`src/rtl/rr_sched_32b_8b_pkg.sv`:
```
// Shared constants, types and byte-slicing helper for the 32b-to-8b
// round-robin byte-lane scheduler.
package rr_sched_32b_8b_pkg;

  localparam int BYTE_W         = 8;
  localparam int WORD_W         = 32;
  localparam int BYTES_PER_WORD = 4;

  typedef logic [1:0] byte_idx_t;

  typedef enum logic {
    IDLE = 1'b0,
    SEND = 1'b1
  } state_e;

  // Byte k of a word, MSB first: k=0 is bits [31:24], k=3 is bits [7:0].
  function automatic logic [BYTE_W-1:0] word_byte(input logic [WORD_W-1:0] word,
                                                  input byte_idx_t k);
    logic [BYTE_W-1:0] b;
    case (k)
      2'd0:    b = word[31:24];
      2'd1:    b = word[23:16];
      2'd2:    b = word[15:8];
      default: b = word[7:0];
    endcase
    return b;
  endfunction

endpackage

```
`src/rtl/rr_sched_32b_8b_rr_arb.sv`:
```
// Combinational pointer-based round-robin arbiter: searches ptr+1, ptr+2, ...
// ptr (mod NUM_CH) and grants the first requester when enabled.
module rr_arb
  import rr_sched_32b_8b_pkg::*;
#(
  parameter  int NUM_CH = 4,
  localparam int CH_W   = $clog2(NUM_CH)
) (
  input  logic [NUM_CH-1:0] req,
  input  logic [CH_W-1:0]   ptr,
  input  logic              en,
  output logic [NUM_CH-1:0] grant,
  output logic [CH_W-1:0]   grant_idx
);

  logic            found;
  logic [CH_W-1:0] cand;

  always_comb begin
    grant     = '0;
    grant_idx = '0;
    found     = 1'b0;
    cand      = '0;
    for (int off = 1; off <= NUM_CH; off++) begin
      cand = CH_W'((int'(ptr) + off) % NUM_CH);
      if (en && !found && req[cand]) begin
        found       = 1'b1;
        grant[cand] = 1'b1;
        grant_idx   = cand;
      end
    end
  end

endmodule

```
`src/rtl/rr_sched_32b_8b.sv`:
```
// Round-robin scheduler sharing one byte lane between NUM_CH 32-bit word
// sources; words leave MSB byte first, tagged with channel and byte index.
module rr_sched_32b_8b
  import rr_sched_32b_8b_pkg::*;
#(
  parameter  int NUM_CH = 4,
  localparam int CH_W   = $clog2(NUM_CH)
) (
  input  logic                     clk_4f,
  input  logic                     reset,
  input  logic [NUM_CH-1:0]        req_valid,
  input  logic [NUM_CH*WORD_W-1:0] req_data,
  output logic [NUM_CH-1:0]        req_ready,
  input  logic                     out_ready,
  output logic [BYTE_W-1:0]        data_out,
  output logic                     valid_out,
  output logic [CH_W-1:0]          ch_out,
  output byte_idx_t                byte_idx,
  output logic                     last_out
);

  state_e            state_q, state_d;
  byte_idx_t         cnt_q, cnt_d;
  logic [WORD_W-1:0] word_q, word_d;
  logic [CH_W-1:0]   ch_q, ch_d;
  logic [CH_W-1:0]   ptr_q, ptr_d;

  logic              load;
  logic              arb_en;
  logic [NUM_CH-1:0] grant;
  logic [CH_W-1:0]   grant_idx;
  logic [WORD_W-1:0] words [NUM_CH];

  for (genvar i = 0; i < NUM_CH; i++) begin : g_words
    assign words[i] = req_data[i*WORD_W +: WORD_W];
  end

  assign load = (state_q == IDLE) || ((cnt_q == 2'd3) && out_ready);
  // No handshake is offered while held in reset, so req_ready reads 0 at once.
  assign arb_en = load && !reset;

  rr_arb #(
    .NUM_CH (NUM_CH)
  ) u_arb (
    .req       (req_valid),
    .ptr       (ptr_q),
    .en        (arb_en),
    .grant     (grant),
    .grant_idx (grant_idx)
  );

  always_ff @(posedge clk_4f or posedge reset) begin
    if (reset) begin
      state_q <= IDLE;
      cnt_q   <= '0;
      word_q  <= '0;
      ch_q    <= '0;
      ptr_q   <= CH_W'(NUM_CH - 1);
    end else begin
      state_q <= state_d;
      cnt_q   <= cnt_d;
      word_q  <= word_d;
      ch_q    <= ch_d;
      ptr_q   <= ptr_d;
    end
  end

  // A load slot either captures the granted word or drops back to idle;
  // otherwise an accepted byte advances the index and a stall holds everything.
  always_comb begin
    state_d = state_q;
    cnt_d   = cnt_q;
    word_d  = word_q;
    ch_d    = ch_q;
    ptr_d   = ptr_q;
    if (load) begin
      cnt_d = '0;
      if (|grant) begin
        state_d = SEND;
        word_d  = words[grant_idx];
        ch_d    = grant_idx;
        ptr_d   = grant_idx;
      end else begin
        state_d = IDLE;
      end
    end else if ((state_q == SEND) && out_ready) begin
      cnt_d = cnt_q + 2'd1;
    end
  end

  always_comb begin
    req_ready = grant;
    valid_out = 1'b0;
    data_out  = '0;
    ch_out    = '0;
    byte_idx  = '0;
    last_out  = 1'b0;
    if (state_q == SEND) begin
      valid_out = 1'b1;
      data_out  = word_byte(word_q, cnt_q);
      ch_out    = ch_q;
      byte_idx  = cnt_q;
      last_out  = (cnt_q == 2'd3);
    end
  end

endmodule

```
`config.mk`:
```
export PLATFORM = asap7
export DESIGN_NAME = rr_sched_32b_8b
export DESIGN_NICKNAME = d
export VERILOG_FILES = /design/src/rtl/rr_sched_32b_8b_pkg.sv /design/src/rtl/rr_sched_32b_8b_rr_arb.sv /design/src/rtl/rr_sched_32b_8b.sv
export SDC_FILE = /design/constraint.sdc
export NUM_CORES = 1
export LEC_CHECK = 0
export ABC_CLOCK_PERIOD_IN_PS = 360
export BUFFER_PORTS_ARGS = -buffer_cell BUFx2_ASAP7_75t_R
export CAP_MARGIN = 20
export CORE_MARGIN = 1.2
export CORE_UTILIZATION = 25
export CORNER = BC
export CTS_CLUSTER_DIAMETER = 5
export CTS_CLUSTER_SIZE = 10
export DETAILED_ROUTE_END_ITERATION = 8
export GPL_TIMING_DRIVEN = 0
export PLACE_DENSITY = 0.49
export SYNTH_ARGS = -nofsm -noshare
export SYNTH_HDL_FRONTEND = slang
export SYNTH_HIERARCHICAL = 1
export SYNTH_MINIMUM_KEEP_SIZE = 0
export SYNTH_SLANG_ARGS = --single-unit
export TNS_END_PERCENT = 10
```
`constraint.sdc`:
```
# times in ps, capacitances in fF
create_clock -name clk_4f -period 360 [get_ports clk_4f]
set_input_delay 54 -clock clk_4f [delete_from_list [all_inputs] [get_ports clk_4f]]
set_output_delay 54 -clock clk_4f [all_outputs]
set_load 5 [all_outputs]
```
; After elaboration in Yosys (flattened, before gate mapping)
; Index checks and enable logic that the tools add are counted.
[classes]
addsub = 5
magnitude_cmp = 9
n_eq_ne = 3
n_mux = 39
n_bitwise = 5
reduce_logical = 23
[op_table]
columns = op, count
row1 = $bmux W32 S2, 1
row2 = $mux W32, 2
row3 = $pmux W8 S3, 1
row4 = $mux W2, 8
row5 = $mux W4, 4
row6 = $logic_and A1 B1 Y1, 14
row7 = $mux W1, 14
row8 = $lt A2 B3 Y1 const B, 4
row9 = $or A4 B4 Y4, 3
row10 = $bmux W1 S2, 4
row11 = $demux W1 S2, 4
row12 = $ge A2 B1 Y1 const B, 4
row13 = $mux W8, 1
row14 = $add A2 B1 Y2 const B, 3
row15 = $add A2 B2 Y2 const B, 2
row16 = $eq A2 B2 Y1 const B, 2
row17 = $logic_not A1 Y1, 4
row18 = $reduce_or A4 Y1, 1
row19 = $ge A3 B3 Y1 const B, 1
row20 = $not A2 Y3, 1
row21 = $eq A2 B1 Y1 const B, 1
row22 = $logic_not A2 Y1, 1
row23 = $reduce_and A2 Y1, 1
row24 = $reduce_bool A2 Y1, 1
row25 = other kinds (2), 2
[word_totals]
reg_bits = 39
input_bits = 135
output_inout_bits = 18
wordCells = 89

; Depth between registers and ports, before layout
; Gate-level depths: netlist of the first run.
[depth]
word_depth = 22
depth_mapped = 15
depth_no_buf = 11

; Modules after synthesis
; The synthesis of the first run kept the hierarchy.
[modules_own_cells]
columns = mod, instances, cells_each, area_per_inst_um2, seq_area_each_um2
row1 = rr_sched_32b_8b, 1, 419, 50.286, 14.784
row2 = rr_arb, 1, 67, 6.634, 0.000

; Worst setup path before layout of the first run
; No wires, ideal clock.
[synth_timing]
kind = in2reg
startpoint = in reset
endpoint = reg word_q[8]
setup_ps = 15.1
t_arrival_ps = 386.2
t_required_ps = 344.9
slack_ps = -41.2
cell_stages = 12
n_path_buf = 2
cell_sequence = INVx1 AND2x2 AND2x2 OA211x2 AO32x1 AO32x1 OA22x2 OR4x1 BUFx3 BUFx3 OA211x2 AOI21x1
[synth_via]
word_cells_on_any_way = 32
cone_classes = mux: 14 / bitwise: 4 / reduce/logical: 14
[synth_rtl]
columns = item, line
row1 = "start, declared", rr_sched_32b_8b.sv:10  ; input logic reset,
row2 = $logic_not A1 Y1 (no line) (*), -
row3 = $logic_and A1 B1 Y1 (*), rr_sched_32b_8b.sv:40  ; assign arb_en = load && !reset;
row4 = named net arb_en, rr_sched_32b_8b.sv:29  ; logic arb_en;
row5 = $logic_and A1 B1 Y1, rr_sched_32b_8b_rr_arb.sv:26  ; if (en && !found && req[cand]) begin
row6 = $mux W1, rr_sched_32b_8b_rr_arb.sv:26
row7 = $logic_not A1 Y1, rr_sched_32b_8b_rr_arb.sv:26
row8 = $logic_and A1 B1 Y1 (2 in a row), rr_sched_32b_8b_rr_arb.sv:26
row9 = $mux W1, rr_sched_32b_8b_rr_arb.sv:26
row10 = $logic_not A1 Y1, rr_sched_32b_8b_rr_arb.sv:26
row11 = $logic_and A1 B1 Y1 (2 in a row), rr_sched_32b_8b_rr_arb.sv:26
row12 = $mux W1, rr_sched_32b_8b_rr_arb.sv:26
row13 = $logic_not A1 Y1, rr_sched_32b_8b_rr_arb.sv:26
row14 = $logic_and A1 B1 Y1 (2 in a row), rr_sched_32b_8b_rr_arb.sv:26
row15 = $mux W4 (*), rr_sched_32b_8b_rr_arb.sv:26
row16 = named net req_ready[3], rr_sched_32b_8b.sv:13  ; output logic [NUM_CH-1:0] req_ready,
row17 = $reduce_or A4 Y1 (*), rr_sched_32b_8b.sv:78  ; if (|grant) begin
row18 = $reduce_and A2 Y1 (no line) (*), -
row19 = "end signal, assigned", rr_sched_32b_8b.sv:62  ; word_q <= word_d;
row20 = "end, declared", rr_sched_32b_8b.sv:24  ; logic [WORD_W-1:0] word_q, word_d;
; Mark *: on every way through the listed nets, which the timed path passes. The rest lies on a longest branch. The select of a mux whose other input is x is not followed.
; A chain may end at the register's enable or synchronous reset.

; Worst setup path in the final report of the first run
[layout_timing]
startpoint = reg cnt_q[0]
endpoint = reg word_q[25]
[layout_via]
elab_chain_len = 22
word_cells_on_any_way = 34
cone_classes = eq/ne: 1 / mux: 14 / bitwise: 4 / reduce/logical: 15
[layout_lines]
columns = item, line
row1 = "start, declared", rr_sched_32b_8b.sv:23  ; byte_idx_t cnt_q, cnt_d;
row2 = "start signal, assigned", rr_sched_32b_8b.sv:61  ; cnt_q <= cnt_d;
row3 = $eq A2 B2 Y1 (*), rr_sched_32b_8b.sv:38  ; assign load = (state_q == IDLE) || ((cnt_q == 2'd3) && out_ready);
row4 = $logic_and A1 B1 Y1 (*), rr_sched_32b_8b.sv:38
row5 = $logic_or A1 B1 Y1 (*), rr_sched_32b_8b.sv:38
row6 = $logic_and A1 B1 Y1 (*), rr_sched_32b_8b.sv:40
row7 = named net arb_en, rr_sched_32b_8b.sv:29
row8 = $logic_and A1 B1 Y1, rr_sched_32b_8b_rr_arb.sv:26
row9 = $mux W1, rr_sched_32b_8b_rr_arb.sv:26
row10 = $logic_not A1 Y1, rr_sched_32b_8b_rr_arb.sv:26
row11 = (+4 left out), -
row12 = $logic_and A1 B1 Y1 (2 in a row), rr_sched_32b_8b_rr_arb.sv:26
row13 = $mux W1, rr_sched_32b_8b_rr_arb.sv:26
row14 = $logic_not A1 Y1, rr_sched_32b_8b_rr_arb.sv:26
row15 = $logic_and A1 B1 Y1 (2 in a row), rr_sched_32b_8b_rr_arb.sv:26
row16 = $mux W2, rr_sched_32b_8b_rr_arb.sv:26
row17 = $not A2 Y3 (not written as such), rr_sched_32b_8b.sv:80  ; word_d = words[grant_idx];
row18 = $bmux W32 S2, rr_sched_32b_8b.sv:80
row19 = $mux W32 (not written as such) (2 in a row), rr_sched_32b_8b.sv:80
; Marked as above.

==> impl_summary.md, run 1 <==
Setup path
The worst setup path is captured at a register. The endpoint of the worst register-to-register path is word_q[25]. The number of buffer and inverter instances along the worst setup path is 6. Along the worst path, the maximum fanout reaches 10. Among the stages of the critical path, the cell type that occurs most often is BUFx6f. The worst reg-to-reg setup slack is between 10 and 15 ps. The worst register-to-register path begins at cnt_q[0]. The signal on the critical path passes through BUFx6f, INVx4, AO31x2, BUFx6f, AND2x2, BUFx4, AND2x2, AO32x1, AO32x1, OA22x2, OR4x1, BUFx6f, BUFx4f, OA211x2, AOI21x1. The kind of critical path is reg -> reg.

The worst setup path is launched from a register. The cell class contributing the biggest share of worst-path delay is compound AO/OA/AOI/OAI gates. STA puts the critical path data required time at between 300 and 400 ps. The worst register-to-register path has a depth of 15. The data arrival time of the critical path is 377 ps. The highest cell delay on the worst timing path is 43 ps. On the critical path, the stage with the largest delay is an instance of DFFASRHQNx1.

Drt
The first detailed-routing pass took 4 iterations. The detailed-route DRC error count is 0. Dividing the detail-routed wire length by the instance count gives 2.209 um. The violation count after the first detailed-routing iteration is ~160. The antenna violation net count after detailed routing is 0. The routed layout has between 5,000 and 6,000 vias. The overall routed net length is roughly 1800 um. The via density per instance is 6.539.

Global route
The global-route wire length before repair is 2622 um. Global routing consumed, over all layers together, 6.800% of the routing resources. The pin count of the biggest net entering global routing is 41. The via count of the first global-routing pass was ~5,200. The remaining global-route overflow is 0.

Synth
The register bit count reported by yosys is 39. During synthesis, Yosys emitted a total of 33 warnings. In this run the mean area of a mapped cell was around 0.12 um2. The number of distinct library cells after synthesis is 35.

The area share of xor/xnor cells in the synthesized design is less than 1%. After synthesis, the largest family of logic cells by area is compound AO/OA/AOI/OAI gates. The portion of the post-synthesis area used by sequential elements is between 20% and 30%. Of the total synthesized cell area, the portion taken by full adders, half adders and majority gates is 0%. The compound-cell area share of the yosys netlist is 37.58%. In the synthesized netlist, the number of instances is roughly 500. Of the total synthesized cell area, the portion taken by AND, OR, NAND and NOR gates is between 10% and 20%. The mapped cell area is 56.92 um2.

Final layout
For this run, the post-layout net count is 820. Excluding fillers, the count of instances in the completed layout stands at slightly below 800. The area overhead of the layout relative to synthesis is 30.48%. Of the cells placed in the final design, the portion with a size suffix greater than 1 is about half. The post-route standard cell area excluding fillers is 74.27 um2. The post-layout utilization of the core is roughly 33%. The most common cell after layout, fill and taps aside is BUFx2. In the layout the commonest cells are 168 x BUFx2, 119 x OA211x2, 92 x INVx1, 87 x NAND2x1. 0 antenna diodes ended up in the layout.

Pwr
The worst-case vdd ir drop is around 7.2 mV. The static leakage is ~0.046 uW. The overall power of the completed layout is between 1500 and 2000 uW. For this design the ratio of total power to cell area is approximately 22,000 mW/mm2.

Clock tree
The number of hold buffers added after CTS was 0. The maximum clock path buffer count is 2. TritonCTS built the clock tree. The clock insertion delay at the later pin of the skew report is ~42 ps.

In this run the number of H-tree levels came out at 2. CTS placed an instance of BUFx4 at the clock tree root. The clock-pin slew on the worst setup and hold paths is roughly 17 ps.

The number of clock buffers added by TritonCTS is 5. The tree built by TritonCTS fans out to 39 sinks.

STA
Derived from the worst setup path, the maximum achievable clock frequency is 2.861 GHz. Setup repair after global routing left no endpoint under its margin. Between clock sinks in the finished design, the worst skew comes to about 2.4 ps.

The slew at the pin closest to its max-slew limit is ~150 ps. The final critical path takes up between 90% and 100% of the cycle. Setup violations remaining at the end of the flow were counted as 0.

The relative slew slack is approximately 55%. The final hold violation count came to 0. The total negative setup slack is 0 ps. The number of max-slew violations in the final report came to 0.

The clock period could shrink to roughly 350 ps.

Run
Across the run, the number of max-cap violations was 0.

Placement
The quantity of I/O buffers inserted on ports is 152. The wire-length estimate of the detail-placed layout is approximately 1500 um. The placed instance area is around 73 um2. The congestion estimate from routability-driven global placement came to between 0.5 and 0.6. After detailed placement, the design holds a cell count of a little under 800.

Min path
The worst hold path passes through 3 cells. For hold timing, the worst endpoint is cnt_q[0]. The startpoint identified for the worst hold timing path is out_ready. In this run the worst hold path is classified as in -> reg.

Floorplanning
In this run the horizontal extent of the chip is around 17 um. For this design the top-level I/O count stands at about 150. The total area inside the core boundary comes to around 220 um2. The floorplan has 55 rows. The area of the die is between 300 and 400 um2. Once the floorplan was initialized, standard cells occupied between 20% and 30% of the core. The die outline height is about 17 um.

Run status
The flow ran to the end, and the final reports show no timing, DRC or antenna violations.
## power breakdown
group	leakage [uW]	total, uW	internal, uW	switching, uW
Clock	0.000728	115	61.7	53.0
Sequential	0.00483	360	290	69.8
Combinational	0.0400	1160	559	601
## per-stage QoR
step | worst slack [ps] | hold slack, ps
after floorplan | 7.473 | 38.04
after CTS | 7.314 | 31.16
after global routing | 1.589 | 30.82
after global placement | -29.01 | 39.53
final | 10.51 | 31.95
after detailed placement | -28.55 | 39.65
## Yosys cell counts, drive strengths merged
library cell    n  area share [%]
OA211         119              24
INV            97             7.6
NAND2          88              14
BUF            40             9.1
DFFASRHQN      39              26
AOI21          37             7.6
OA21           11             2.0
AND3           10             1.6
NOR2            8             1.2
AND2            6            0.92
AO21            6            0.95
OR3             6            0.92
AO32            3            0.61
OA22            3            0.77
AND4            2            0.38
AND5            2            0.41
OAI21           2            0.41
AO221           1            0.26
AO22            1            0.23
AO31            1            0.41
OR2             1            0.15
OR4             1            0.18
TIEHI           1           0.077
XNOR2           1            0.28
## worst register-to-register path, stage delays in order (launching register included)
cell	delay, ps
DFFASRHQNx1	43
BUFx6f	18
INVx4	8
AO31x2	17
BUFx6f	17
AND2x2	17
BUFx4	24
AND2x2	17
AO32x1	25
AO32x1	25
OA22x2	19
OR4x1	28
BUFx6f	18
BUFx4f	19
OA211x2	31
AOI21x1	10
## metal layers
metal	up-vias	routed length (um)	track usage (%)
M7	-	0	0
M6	0	0	0
M5	0	142	3.234
M4	116	176	2.593
M3	325	769	12.75
M2	2742	669	14.85
M1	2022	-	-
## cell families after synthesis
group,after synthesis
xor gates and xnor gates,1
buffers and inverters,137
AOI/OAI and AO/OA,184
DFF,39
and+or+nand+nor,124
other,1
## cell type report
type	instances	area (um2)
Buffer	40	5.453
Fill cell	1161	148.7
Inverter	97	4.345
Multi-Input combinational cell	309	32.59
Tie cell	39	1.706
Tap cell	110	3.208
Timing Repair Buffer	154	11.26
Sequential cell	39	14.78
Clock buffer	8	0.9331
## state kept, by name, summed over array words and instances (netlist names)
name / cells
ch_q: 2
cnt_q: 2
ptr_q: 2
state_q: 1
word_q: 32
## worst max-delay path by stage
| stage | cells after the start | slack, ps | end | from |
|---|---|---|---|---|
| after floorplan | 12 | 7 | word_q[8] | reset |
| after global placement | 13 | -29 | word_q[3] | reset |
| after detailed placement | 13 | -29 | word_q[3] | reset |
| after CTS | 15 | 7 | word_q[3] | cnt_q[0] |
| after global routing | 15 | 2 | word_q[4] | cnt_q[0] |
| final | 15 | 11 | word_q[25] | cnt_q[0] |
## what timing repair did
item,CTS,global route
endpoints found under the setup margin,40,27
hold endpoints to repair,0,0
gates resized for setup,3,8
setup buffers,1,1
cloned,0,0
pin swaps,0,0
Note: power is estimated with default switching activity, not from simulation.
==> inputs of run 2 (changes only) <==
--- a/config.mk
+++ b/config.mk
@@ -8,6 +8,8 @@
 export ABC_CLOCK_PERIOD_IN_PS = 360
 export BUFFER_PORTS_ARGS = -buffer_cell BUFx2_ASAP7_75t_R
 export CAP_MARGIN = 20
+export CELL_PAD_IN_SITES_DETAIL_PLACEMENT = 2
+export CELL_PAD_IN_SITES_GLOBAL_PLACEMENT = 2
 export CORE_MARGIN = 1.2
 export CORE_UTILIZATION = 25
 export CORNER = BC
@@ -15,7 +17,7 @@
 export CTS_CLUSTER_SIZE = 10
 export DETAILED_ROUTE_END_ITERATION = 8
 export GPL_TIMING_DRIVEN = 0
-export PLACE_DENSITY = 0.49
+export PLACE_DENSITY = 0.73
 export SYNTH_ARGS = -nofsm -noshare
 export SYNTH_HDL_FRONTEND = slang
 export SYNTH_HIERARCHICAL = 1
==> impl_summary.md, run 2 (synthesis results as in run 1) <==
Setup path
The worst register-to-register path begins at cnt_q[0]. Following the worst setup path forward leads to its endpoint at word_q[31]. The kind of critical path is reg -> reg. The endpoint of the worst register-to-register path is word_q[31]. Among the stages of the critical path, the cell type that occurs most often is BUFx6f. The number of stages on the worst setup path is 15.

The cell class contributing the biggest share of worst-path delay is compound AO/OA/AOI/OAI gates. The first element of the critical path is cnt_q[0]. STA puts the critical path data arrival time at 381 ps. The worst setup path is launched from a register.

The slowest stage of the critical path belongs to the cell DFFASRHQNx1. The worst reg-to-reg setup slack is approximately 9.4 ps. On the worst path, the slowest cell contributes a delay of approximately 44 ps.

The largest fanout of any net on the critical path is 10. The number of buffer and inverter instances along the worst setup path is 6. The depth of the worst register-to-register path is 15.

The worst setup path is captured at a register. Walking the worst path, the cells encountered are BUFx6f, INVx4, AO31x2, BUFx6f, AND2x2, BUFx4, AND2x2, AO32x1, AO32x1, OA22x2, OR4x1, BUFx6f, BUFx6f, OA211x2, AOI21x1. The data required time at the worst endpoint is just under 400 ps.

STA
The slew at the pin closest to its max-slew limit is approximately 140 ps. After layout, the minimum clock period comes to 350.6 ps. The relative slew slack is 56.90%.

For the final database, setup skew stands at ~2.6 ps. Based on the critical path, the design can be clocked at up to roughly 2.9 GHz. The number of max-slew violations in the final report is 0. The final hold violation count is 0. The count of endpoints failing setup in the final report is 0. The final worst setup slack is about 9.4 ps.

The final worst hold slack is roughly 33 ps. The portion of the clock cycle consumed by the worst path in the final layout is 97.38%.

Floorplanning
The die covers between 300 and 400 um2. The die extent in x is between 15 and 20 um. The number of placement rows is 55.

The number of top-level pins is around 150. The die outline height is 17.49 um. After floorplanning, the core was sized to cover 222.9 um2. For this configuration, the core starts out at a cell density of ~26%.

Clock tree
Counting every sink on the clock net gives 39. Clock-pin slew was measured on the worst setup and hold paths at between 15 and 20 ps. The clock tree from TritonCTS is done. The cell at the root of the clock tree is BUFx4. The H-tree generated during clock tree synthesis spans 2 levels. The clock insertion delay at the later pin of the skew report is between 40 and 50 ps. The number of clock buffers added by TritonCTS is 5. The clock passes through at most 2 buffers.

Pwr
The design internal power is a little over 900 uW. The worst-case vdd ir drop is between 7 and 8 mV. The analysis attributes to cell leakage a power of between 0.04 and 0.05 uW. The share of power burned in registers is 21.8%. The power per cell area is 22,220 mW/mm2. Combinational logic burns a little over 70% of the power. The share of total power dissipated in the clock network is under 10%.

In this run switching power makes up 44.42% of total power. Summed over all nets, the switching power comes to roughly 730 uW.

Min path
The worst hold path belongs to the class in -> reg.

Global route
The via count of the first global-routing pass is 5,579. The remaining global-route overflow is 0. The first global-routing pass estimated 2915 um of wire.

Entering global routing, the biggest net connects between 40 and 50 pins. The global-route total usage across every layer is under 10%.

Drt
The final layout contains routed wiring with a total length of 1920 um. The detailed-route DRC error count is 0. The detailed router placed approximately 5,200 vias in this run. After detailed routing, the number of vias per cell comes to approximately 6.5. After detailed routing, the average wire length per cell comes to 2.412 um. The antenna violation net count after detailed routing is 0. The violation count after the first detailed-routing iteration is roughly 150. The first-pass detailed-route iteration total is 4.

Final layout
The total of fill cells in the finished design is between 1,000 and 1,500. The diode insertion count for antenna repair is 0. Cells with a size suffix above 1 make up between 50% and 60% of the layout.

The library cells used most frequently in the layout, excluding fill and tap cells, are 169 x BUFx2, 119 x OA211x2, 92 x INVx1, 87 x NAND2x1. Ranked by flip-flop count, first place goes to word_q. The net count reported at finish is between 800 and 900. The flip-flop count of the largest register, all copies and words added is 32. The area overhead of the layout relative to synthesis is 30.58%.

Leaving out fill and tap cells, the most frequent cell in the layout is BUFx2.

Run status
The run finished with clean final reports.

Placement
Once detailed placement completed, the half-perimeter wirelength came to approximately 1700 um. At the end of routability-driven placement, the weighted congestion stood at 0.5464. Input and output buffers added on the ports amount to between 150 and 200. At the placement stage, the worst setup path has a slack of -32.34 ps.

Run
Across the run, the number of max-cap violations was 0.
run 2: changes by cell type in the layout (fill, tap and decap cells not counted), sizes merged:
cell,previous run,this run
INV,97,98
BUF,202,201
run 2: cell type report:
cell class	count	area (um2)	share of cell area, %
buffer	40	5.453	7.336
clock buffer	7	0.9185	1.236
clock inverter	1	0.07290	0.09808
inverter	97	4.345	5.845
multi-input combinational	309	32.59	43.84
sequential	39	14.78	19.89
tap	110	3.208	4.315
tie	39	1.706	2.295
timing repair buffer	154	11.26	15.14
run 2: how the worst min path moves through the flow:
stage / start / to / cells past startpoint
6_report: out_ready / cnt_q[0] / 3
5_1_grt: out_ready / cnt_q[0] / 3
4_1_cts: out_ready / cnt_q[0] / 3
3_5_place_dp: ptr_q[1] / ptr_q[1] / 1
3_3_place_gp: word_q[1] / word_q[1] / 1
2_1_floorplan: word_q[16] / word_q[16] / 1
run 2: timing repair:
action | 4_1_cts | 5_1_grt
pin swaps | 0 | 0
endpoints found under the setup margin | 40 | 27
setup buffers | 1 | 1
resized for setup | 3 | 7
hold buffers | 0 | 0
run 2: stage by stage:
stage               setup TNS (ps)  cells  util [%]  instance area, um2  power, uW
floorplan                        0    524         -               58.60       1290
detailed placement          -944.3    786     32.69               72.89       1518
CTS                              0    795     33.21               74.04       1646
global route               -0.9040    796     33.34               74.33       1722
finish                           0    796     33.34               74.33       1652
global placement            -787.1    786     32.69               72.89       1502
run 2: worst min-delay path: cells and delay by family:
family	cells	cell delay, ps
and+or+nand+nor	2	22
buffers and inverters	1	13
run 2: power by group through the flow:
stage	Sequential (uW)	Combinational (uW)	Clock [uW]
after global routing	367	1230	129
after detailed placement	367	1150	0
after floorplan	353	937	0
after global placement	365	1140	0
final	360	1170	121
after CTS	362	1160	125
run 2: layer usage:
| layer | GRT usage (%) | wire (um) | vias up |
|---|---|---|---|
| M5 | 3.194 | 133 | 0 |
| M6 | 0 | 0 | 0 |
| M7 | 0 | 0 | - |
| M2 | 16.63 | 766 | 2788 |
| M3 | 14.72 | 881 | 259 |
| M1 | - | - | 2022 |
| M4 | 2.375 | 138 | 115 |
==> inputs of run 3 (changes only) <==
--- a/config.mk
+++ b/config.mk
@@ -17,6 +17,7 @@
 export CTS_CLUSTER_SIZE = 10
 export DETAILED_ROUTE_END_ITERATION = 8
 export GPL_TIMING_DRIVEN = 0
+export MAX_ROUTING_LAYER = M5
 export PLACE_DENSITY = 0.73
 export SYNTH_ARGS = -nofsm -noshare
 export SYNTH_HDL_FRONTEND = slang
==> impl_summary.md, run 3 (synthesis results as in run 1) <==
Final layout
In the final design database the tool counted 820 nets. The flip-flop count of the largest register, all copies and words added is 32. The library cell used most frequently in the layout, excluding fill and tap cells, is BUFx2. Leaving out fill and tap cells, the most frequent cells in the layout are 169 x BUFx2, 119 x OA211x2, 92 x INVx1, 87 x NAND2x1. The number of antenna diodes in the final layout is 0.

The fraction of layout cells with a size suffix above 1 is 51.46%. Summing all non-filler instances in the final layout gives an area of ~74 um2. Fill cells in the final layout number 1,379.

The largest register by flop count is word_q. The area overhead of the layout relative to synthesis is 30.58%. The post-layout utilization of the core is approximately a third.

Setup path
For the worst setup path, the data arrival time is 383 ps. STA puts the critical path data required time at roughly 390 ps. The type of element capturing the critical path is a register. The critical path is of the reg -> reg type. Along the worst path, the maximum fanout reaches 10. The type of element launching the critical path is a register.

Drt
The total via count after detailed routing is 5,191. The violation count after the first detailed-routing iteration is ~150. The M2 layer wirelength in the final routing is 774 um. The detailed-route DRC error count is 0. The detailed-routed wire length on M4 is around 120 um.

Before antenna repair, the detailed router went through 4 iterations. The overall routed net length is 1917 um. The via density per instance is between 6 and 7. The detailed router used layers up to and including M5. The detail-routed net length per standard cell is 2.408 um. The M3 layer wire length in the routed design is just under 900 um. The antenna violation net count after detailed routing is 0.

Clock tree
Counting along the longest clock path gives a buffer depth of 2. Counting the buffers created by CTS gives 5. The clock-pin slew on the worst setup and hold paths is between 15 and 20 ps. The clock insertion delay at the later pin of the skew report is roughly 43 ps. The hold buffer count at CTS is 0. The clock tree from TritonCTS is done. The clock sink count is 39. The tree is rooted in a BUFx4. The number of H-tree levels is 2.

STA
The worst pin sits at a relative slew slack of a little under three fifths. The number of max-slew violations in the final report is 0. The final hold violation count is 0.

Across the routed clock network, the largest skew measured is between 2 and 3 ps. The count of endpoints failing setup in the final report is 0. Derived from the worst setup path, the maximum achievable clock frequency is 2.845 GHz. After layout, the worst path uses 97.64% of the clock period.

At the pin with the least slew margin, the transition time is 138.8 ps. Summed over all failing endpoints, the final setup total negative slack is 0 ps. The smallest clock period supported by the final layout is computed as approximately 350 ps.

Global route
The global-route wire length before repair is approximately 2900 um. Entering global routing, the biggest net connects 41 pins. The total overflow left after global routing is 0.

Global routing used 9.814% of the available tracks across all layers. The via count of the first global-routing pass is 5,583.

Pwr
The overall power of the completed layout is ~1700 uW. The power per cell area is between 20,000 and 25,000 mW/mm2. The portion of total power attributed to combinational logic is between 70 and 80%.

The worst-case IR drop observed on VDD is 7.671 mV. Registers are responsible for roughly 22% of the overall power. The part of the power in the clock network is 7.4%. In this run the static leakage power is roughly 0.046 uW. Internal power comes to just over 900 uW.

Of the total power, the share spent switching nets is around 44%. The switching power is ~730 uW.

Run status
The flow ran to the end, and the final reports show no timing, DRC or antenna violations.

Floorplanning
The total core area is around 220 um2. The die extent in x is between 15 and 20 um. The number of top-level pins is around 150. The area of the die is 305.9 um2. The number of placement rows is 55. The die is around 17 um tall. The initial standard-cell utilization of the core is between 20% and 30%.

Run
Max-cap violations in this run came to 0.

Placement
The placed instance area is around 73 um2. The half-perimeter wire length after detailed placement is ~1700 um. The quantity of I/O buffers inserted on ports is 152. Routability-driven placement finished with a final weighted congestion of 0.5983.

Min path
The type of the tightest min-delay check is in -> reg.
[run 3: metal layers]
metal	global-route usage (%)	vias up
M1	-	2022
M2	16.80	2806
M3	14.81	250
M4	2.041	113
M5	3.207	0
M6	-	0
M7	-	-
[run 3: worst max-delay path: stages (launching register included)]
cell and delay [ps]:
DFFASRHQNx1 44, BUFx6f 18, INVx4 7, AO31x2 17, BUFx6f 16, AND2x2 16, BUFx4 24, AND2x2 17
AO32x1 26, AO32x1 25, OA22x2 19, OR4x1 27, BUFx6f 17, BUFx6f 16, OA211x2 31, AOI21x1 10
[run 3: final timing paths]
check	to	from	cells past startpoint	slack [ps]
setup / recovery	word_q[31]	cnt_q[0]	15	8
hold / removal	cnt_q[0]	out_ready	3	33
setup reg to reg	word_q[31]	cnt_q[0]	15	8
hold reg to reg	word_q[5]	word_q[5]	1	40
max in group asynchronous	ptr_q[0]	reset	2	268
min in group asynchronous	word_q[3]	reset	2	36
[run 3: stage by stage]
stage               hold slack (ps)  setup WS [ps]  cells
floorplan                     38.04          7.473    524
global placement              39.52         -27.50    786
detailed placement            39.69         -32.47    786
CTS                           31.72          4.816    795
global route                  31.49        -0.4263    796
finish                        32.91          8.497    796
[run 3: final cells by class]
cell class | count | area, um2 | area share [%]
Multi-Input combinational cell | 309 | 32.59 | 43.84
Sequential cell | 39 | 14.78 | 19.89
Buffer | 40 | 5.453 | 7.336
Clock inverter | 1 | 0.07290 | 0.09808
Tap cell | 110 | 3.208 | 4.315
Clock buffer | 7 | 0.9185 | 1.236
Timing Repair Buffer | 154 | 11.26 | 15.14
Tie cell | 39 | 1.706 | 2.295
Inverter | 97 | 4.345 | 5.845
[run 3: power by group through the flow]
stage                     clock network (uW)  registers [uW]  logic (uW)
after floorplan                            0             353         937
after global placement                     0             365        1140
after detailed placement                   0             367        1150
after CTS                                125             362        1160
after global routing                     129             367        1230
final                                    121             360        1170
[run 3: repair_timing]
| action | CTS | global route |
|---|---|---|
| cloned | 0 | 0 |
| gates resized for setup | 3 | 7 |
| endpoints found under the setup margin | 40 | 27 |
| setup buffers | 1 | 1 |
